`src/rtl/adc_avg_gain_mc.sv`:
```
// Multi-channel ADC averager: sums 2^LOG2_SAMPS samples per lane, scales by a latched gain,
// and writes one saturated fixed-point result per channel to the register bank.
module adc_avg_gain_mc #(
  parameter int NUM_CH     = 4,
  parameter int ADC_WIDTH  = 12,
  parameter int LOG2_SAMPS = 10,
  parameter int GAIN_WIDTH = 16,
  parameter int GAIN_SHIFT = 11,
  parameter int OUT_WIDTH  = 64,
  parameter int FRAC_WIDTH = 48,
  localparam int CH_W      = (NUM_CH > 1) ? $clog2(NUM_CH) : 1
) (
  input  logic                        ADC_CLK,
  input  logic                        RST,
  input  logic [NUM_CH*ADC_WIDTH-1:0] ADC_DATA_IN,
  input  logic [GAIN_WIDTH-1:0]       GAIN_IN,
  input  logic                        START,
  input  logic                        CONT,
  output logic                        BUSY,
  output logic                        REG_RST,
  output logic                        REG_WRITE,
  output logic [CH_W-1:0]             CH_SEL,
  output logic [OUT_WIDTH-1:0]        DATA_OUT,
  output logic                        DONE
);

  localparam int ACC_W = ADC_WIDTH + LOG2_SAMPS;
  localparam int P_W   = ACC_W + GAIN_WIDTH;
  localparam int SH    = FRAC_WIDTH - LOG2_SAMPS - GAIN_SHIFT;
  localparam int R_W   = P_W + SH;
  localparam int EXT_W = (R_W > OUT_WIDTH) ? R_W : OUT_WIDTH + 1;

  typedef enum logic [1:0] {IDLE, CLEAR, ACCUM, OUT} state_t;

  state_t                state;
  logic [ACC_W-1:0]      acc [NUM_CH];
  logic [GAIN_WIDTH-1:0] gain;
  logic [LOG2_SAMPS-1:0] sample_cnt;
  logic [CH_W-1:0]       ch_idx;
  logic                  cont_pend;
  logic [P_W-1:0]        prod;
  logic [EXT_W-1:0]      scaled;
  logic                  sat;

  // One shared multiplier; the extra headroom above OUT_WIDTH detects saturation.
  always_comb begin
    prod   = P_W'(acc[ch_idx]) * P_W'(gain);
    scaled = EXT_W'(prod) << SH;
    sat    = |scaled[EXT_W-1:OUT_WIDTH];
  end

  // CONT is sampled on the last OUT edge; the automatic restart then passes through the
  // DONE cycle like a held START, so the next REG_RST lands right after DONE.
  always_ff @(posedge ADC_CLK or posedge RST) begin
    if (RST) begin
      state      <= IDLE;
      for (int k = 0; k < NUM_CH; k++) acc[k] <= '0;
      gain       <= '0;
      sample_cnt <= '0;
      ch_idx     <= '0;
      cont_pend  <= 1'b0;
      BUSY       <= 1'b0;
      REG_RST    <= 1'b0;
      REG_WRITE  <= 1'b0;
      DONE       <= 1'b0;
      CH_SEL     <= '0;
      DATA_OUT   <= '0;
    end else begin
      REG_RST   <= 1'b0;
      REG_WRITE <= 1'b0;
      DONE      <= 1'b0;
      case (state)
        IDLE: begin
          BUSY      <= START | cont_pend;
          cont_pend <= 1'b0;
          if (START | cont_pend) begin
            gain    <= GAIN_IN;
            REG_RST <= 1'b1;
            state   <= CLEAR;
          end
        end
        CLEAR: begin
          BUSY       <= 1'b1;
          for (int k = 0; k < NUM_CH; k++) acc[k] <= '0;
          sample_cnt <= '0;
          ch_idx     <= '0;
          state      <= ACCUM;
        end
        ACCUM: begin
          BUSY <= 1'b1;
          for (int k = 0; k < NUM_CH; k++)
            acc[k] <= acc[k] + ACC_W'(ADC_DATA_IN[k*ADC_WIDTH +: ADC_WIDTH]);
          sample_cnt <= sample_cnt + LOG2_SAMPS'(1);
          if (&sample_cnt) state <= OUT;
        end
        OUT: begin
          BUSY      <= 1'b1;
          REG_WRITE <= 1'b1;
          CH_SEL    <= ch_idx;
          DATA_OUT  <= sat ? '1 : scaled[OUT_WIDTH-1:0];
          ch_idx    <= ch_idx + CH_W'(1);
          if (ch_idx == CH_W'(NUM_CH - 1)) begin
            DONE      <= 1'b1;
            cont_pend <= CONT;
            state     <= IDLE;
          end
        end
        default: state <= IDLE;
      endcase
    end
  end

endmodule

```
`config.mk`:
```
export PLATFORM = ihp-sg13g2
export DESIGN_NAME = adc_avg_gain_mc
export DESIGN_NICKNAME = d
export VERILOG_FILES = /design/src/rtl/adc_avg_gain_mc.sv
export SDC_FILE = /design/constraint.sdc
export NUM_CORES = 1
export LEC_CHECK = 0
export ABC_AREA = 1
export BUFFER_PORTS_ARGS = -buffer_cell sg13g2_buf_2
export CORE_UTILIZATION = 54
export CTS_CLUSTER_DIAMETER = 200
export DETAILED_ROUTE_END_ITERATION = 6
export PLACE_DENSITY = 0.8
export SYNTH_ARGS = -nofsm -noshare
export SYNTH_HDL_FRONTEND = slang
export SYNTH_SLANG_ARGS = --single-unit
```
`constraint.sdc`:
```
create_clock -name ADC_CLK -period 11.1 [get_ports ADC_CLK]
set_input_delay 2.775 -clock ADC_CLK [delete_from_list [all_inputs] [get_ports ADC_CLK]]
set_output_delay 2.775 -clock ADC_CLK [all_outputs]
set_load 0.02 [all_outputs]
```
## Word level (Yosys, flattened, before mapping)

Index checks and enable logic that the tools add are counted.

- Bits of input ports: 68
- Word-level logic and storage cells: 60
- Register bits after elaboration: 189

- Reduce and logical (&&, ||, !) cells: 9
- Muxes and demuxes: 19
- Add/subtract/negate cells: 6
- Multipliers: 1
- $lt $le $gt $ge: 1
- Bitwise operators: 2
- Equality and inequality tests: 7

Operators with widths:

| operator | count |
|---|---|
| 88-bit case mux with 2 select lines | 1 |
| 22-bit by 12-bit adder with 22-bit output | 4 |
| 64-bit 2-to-1 mux | 1 |
| 22-bit binary-select mux with 2-bit select | 1 |
| 22-bit 2-to-1 mux | 2 |
| 22-bit by 16-bit multiplier with 38-bit output | 1 |
| 10-bit case mux with 2 select lines | 1 |
| 10-bit by 1-bit adder with 10-bit output, second input constant | 1 |
| 10-bit AND reduction | 1 |
| 2-bit case mux with 4 select lines | 1 |
| 2-bit == test, second input constant | 3 |
| 1-bit 2-to-1 mux | 6 |
| 2-bit 2-to-1 mux | 3 |
| 2-bit != test, second input constant | 3 |
| 2-bit nonzero test | 3 |
| 1-bit case mux with 2 select lines | 2 |
| 2-bit case mux with 2 select lines | 1 |
| 2-bit AND reduction | 2 |
| 3-bit >= comparator, second input constant | 1 |
| 2-bit inverter with 3-bit output | 1 |
| 3-bit AND reduction | 1 |
| 3-bit OR reduction | 1 |
| 2-bit by 1-bit adder with 2-bit output, second input constant | 1 |
| 2-bit by 1-bit == test with 1-bit output, second input constant | 1 |
| other kinds (2) | 2 |

## Logic depth before layout (Yosys ltp)

- Depth in word-level cells: 6
- Depth in mapped cells: 60

## Worst setup path before layout

Ideal clock, no wire load.

- Kind: in2reg
- From: input port ADC_DATA_IN[13]
- To: register acc[65] (netlist name)
- Slack: 5.908 ns
- Data arrival time: 5.070 ns
- Setup time: 0.122 ns
- Buffers on the path: 1
- Stages: 36
- Path through: xor2_1 -> inv_1 -> nor2_1 -> a21oi_1 -> nand2b_1 -> nand2_1 -> inv_1 -> a21oi_1 -> nand2_1 -> nand2_1 -> inv_1 -> a21oi_1 -> nand2_1 -> nand2_1 -> o21ai_1 -> inv_1 -> nand2_1 -> nand2_1 -> nand2b_1 -> nand3_1 -> nand3_1 -> nand2_1 -> nand2_1 -> inv_1 -> nand3_1 -> buf_1 -> nor3_1 -> nand2_1 -> inv_1 -> nand2_1 -> nor2_1 -> nand2_1 -> inv_1 -> nand2_1 -> nand3_1 -> o21ai_1

- Word-level cells in the longest chain between the ends: 2

RTL lines:

| element | RTL line | source |
|---|---|---|
| from (decl) | 15 | `input logic [NUM_CH*ADC_WIDTH-1:0] ADC_DATA_IN,` |
| 22-bit by 12-bit adder with 22-bit output | 92 | `acc[k] <= acc[k] + ACC_W'(ADC_DATA_IN[k*ADC_WIDTH +: ADC_WIDTH]);` |
| 88-bit case mux with 2 select lines | 72 | `case (state)` |
| to (signal, indexed assignment) | 92 |  |
| to (decl) | 36 | `logic [ACC_W-1:0] acc [NUM_CH];` |

Every way passes these cells.
A chain may end at the register's enable or synchronous reset.

## Worst setup path in the final report

- From: register ch_idx[0]
- To: register DATA_OUT[47]

- Word-level cells in the longest chain between the ends: 6

RTL lines:

| element | RTL line | source |
|---|---|---|
| from (decl) | 39 | `logic [CH_W-1:0] ch_idx;` |
| from (signal assigned) | 101 | `ch_idx <= ch_idx + CH_W'(1);` |
| 2-bit inverter with 3-bit output (implied by the code) | 47 | `prod = P_W'(acc[ch_idx]) * P_W'(gain);` |
| 22-bit binary-select mux with 2-bit select | 47 |  |
| 22-bit 2-to-1 mux (implied by the code) (2 in a row) | 47 |  |
| 22-bit by 16-bit multiplier with 38-bit output | 47 |  |
| 64-bit 2-to-1 mux | 100 | `DATA_OUT <= sat ? '1 : scaled[OUT_WIDTH-1:0];` |
| to (signal assigned) | 100 |  |
| to (decl) | 23 | `output logic [OUT_WIDTH-1:0] DATA_OUT,` |

Every way passes these cells. The select of a mux whose other input is x is not followed.

==> out/qor.csv <==
metric;value;unit
status;finished, violations left;
violations;max-fanout violations;
ys_seq_area_frac;0.195;
core;74700;µm²
dr.pass1.iters;5;
wire_per_inst;21.4;µm
synth_area_per_cell;11.2;µm²
fin_setup_tns;0;ns
clock_latency;0.40;ns
netlist_area;40900;µm²
hold_path.class;flip-flop to flip-flop;
r2r_start;ch_idx[0];
hold_start;DATA_OUT[41];
dieHeight;310;µm
clock_path_buffers;3;
nNetsFinal;3885;
worstSetupPathType;flip-flop to flip-flop;
gp_congestion;0.509;
dr_wl_metal4;4.20;mm
drv_fanout;1;
routed_via_density;5.75;
drc;0;
drive_above_1_share;0.0972;
grt_pass1_vias;21200;
critPathBufInv;10;
period_needed;5.52;ns
clkTransAtPathRegs;0.03;ns
grt_max_degree;17;
tightest_slew;0.654;ns
grt_usage;0.109;
grt_overflow;0;
dp_hpwl;68.2;mm
cp_slowest_cell;nor2b_1;
grt_pass1_wl;130;mm
crit_top_cell;xor2_1;
dpl_worst_slack;5.46;ns
tritoncts;built;
startpoint;ch_idx[0];
maxCapViolCount;0;
n_antenna_cell;0;
syn_inst;3657;
clock_skew;0.0266;ns
yosys_warnings;1;
start_util;0.547;
cts-buffers-inserted;49;
end_kind;flip-flop;
drt_iter0_markers;1136;
ios;138;
postRouteAntennaNets;0;
cts_max_level;5;
portBuffers;137;
crit_path_start_kind;flip-flop;
syn2layout_area_growth;4.17;%
postCtsResizedCells;0;
cts_setup_buffers;0;
num_rows;72;
worst_slack;5.58;ns
dieArea;96200;µm²
metal2_length;41.8;mm
wirelength;81.9;mm
finalCritPeriodShare;0.497;
required;11.34;ns
yosys_register_bits;163;
dr_wl_metal3;35.8;mm
cts.sinks;163;
path_delay_family;XOR/XNOR gates;
arrival;5.76;ns
nWellTaps;0;
cp_max_fo;8;
fmax;181;MHz
slew_headroom;0.739;
antenna_found_initial;0;
hold_buffers;0;
syn_nets;3725;
vias;22000;
slew_viol_final;0;
die_w;310;µm
synth_cell_types;32;
hold_viol;0;
rsz0062_at_grt;false;
cts_root_buffer;buf_8;
critPathMaxStageDelay;0.56;ns
setup_viol;0;
-- synthesized netlist by cell type --
cell / n / area share
nand2_1: 651 / 0.12
nor2_1: 460 / 0.082
inv_1: 350 / 0.047
xor2_1: 325 / 0.12
a21oi_1: 263 / 0.058
xnor2_1: 252 / 0.089
nand3_1: 243 / 0.054
dfrbpq_1: 163 / 0.20
nand2b_1: 145 / 0.032
o21ai_1: 128 / 0.028
nand2_2: 107 / 0.028
buf_1: 105 / 0.019
nor2b_1: 90 / 0.020
a22oi_1: 62 / 0.016
and2_1: 62 / 0.014
a21o_1: 60 / 0.019
buf_8: 31 / 0.018
nor2_2: 23 / 0.0061
buf_2: 19 / 0.0042
nor3_1: 19 / 0.0042
nand3b_1: 17 / 0.0053
inv_2: 14 / 0.0025
buf_4: 12 / 0.0043
nand2b_2: 12 / 0.0043
inv_4: 9 / 0.0024
nor2b_2: 9 / 0.0028
a21oi_2: 8 / 0.0028
buf_16: 6 / 0.0067
or2_1: 4 / 0.00089
a221oi_1: 3 / 0.0011
inv_8: 3 / 0.0013
and3_1: 2 / 0.00062
-- worst register-to-register path, delay by kind of cell (launching register included) --
| kind | cells | stage delay [ns] |
|---|---|---|
| xor+xnor | 11 | 1.83 |
| simple gates | 16 | 1.64 |
| buf+inv | 10 | 1.44 |
| flops | 1 | 0.25 |
| compound gates | 2 | 0.21 |
-- through the flow --
stage	hold slack, ns	area [µm²]	std cells	utilization
floorplan	0.271	40900	3657	-
global placement	0.284	41100	3766	0.550
detailed placement	0.286	41100	3766	0.550
CTS	0.294	42600	3818	0.570
global route	0.309	42600	3818	0.570
finish	0.293	42600	3818	0.570
-- final cells by class --
type / instances / area, µm²
fillers: 4367 / 32100
multi-input cells: 2945 / 28600
flip-flops and latches: 163 / 7990
repair buffers: 282 / 2300
inverters: 376 / 2160
clock buffers: 49 / 1500
clock inverters: 3 / 16.3
-- layout by cell type (no fill, tap or decap), types with 14 or more instances in the layout --
master,netlist,final
nand2_1,651,651
nor2_1,460,460
inv_1,350,353
xor2_1,325,325
a21oi_1,263,263
xnor2_1,252,252
nand3_1,243,243
dfrbpq_1,163,163
nand2b_1,145,145
buf_1,105,145
buf_2,19,137
o21ai_1,128,128
nand2_2,107,107
nor2b_1,90,90
a22oi_1,62,62
and2_1,62,62
a21o_1,60,60
buf_8,31,33
nor2_2,23,23
nor3_1,19,19
nand3b_1,17,17
buf_16,6,16
inv_2,14,14
-- cells by family (layout without fill, tap and decap cells) --
kind of cell,count (synthesis),in the layout,synth area share
and+or+nand+nor,1844,1844,0.370
AOI/OAI and AO/OA,524,524,0.126
xor gates and xnor gates,577,577,0.205
DFF,163,163,0.195
buffers and inverters,549,710,0.104
-- metal layers --
metal | global-route usage | vias to the layer above | part of all wire
Metal5 | 0 | - | 0.00094
Metal4 | 0.00552 | 8 | 0.051
Metal3 | 0.179 | 583 | 0.44
Metal2 | 0.262 | 9530 | 0.51
Metal1 | - | 11800 | -
-- state kept, by name, indices dropped and copies added (netlist names) --
| signal | cells |
|---|---|
| cont_pend | 1 |
| REG_RST | 1 |
| DATA_OUT | 38 |
| gain | 16 |
| state | 2 |
| BUSY | 1 |
| CH_SEL | 2 |
| ch_idx | 2 |
| sample_cnt | 10 |
| DONE | 1 |
| REG_WRITE | 1 |
| acc | 88 |
-- worst paths after layout --
kind	end	slack [ns]	cells after the start
worst max-delay path	DATA_OUT[47]	5.58	39
worst min-delay path	DATA_OUT[41]	0.29	2
max in group asynchronous	acc[3]	7.05	7
min in group asynchronous	acc[17]	2.88	2
worst max register to register	DATA_OUT[47]	5.58	39
worst min register to register	DATA_OUT[41]	0.29	2
Power is not shown: default switching activity piles up to over one toggle a cycle in this logic, so the estimate is an artifact.
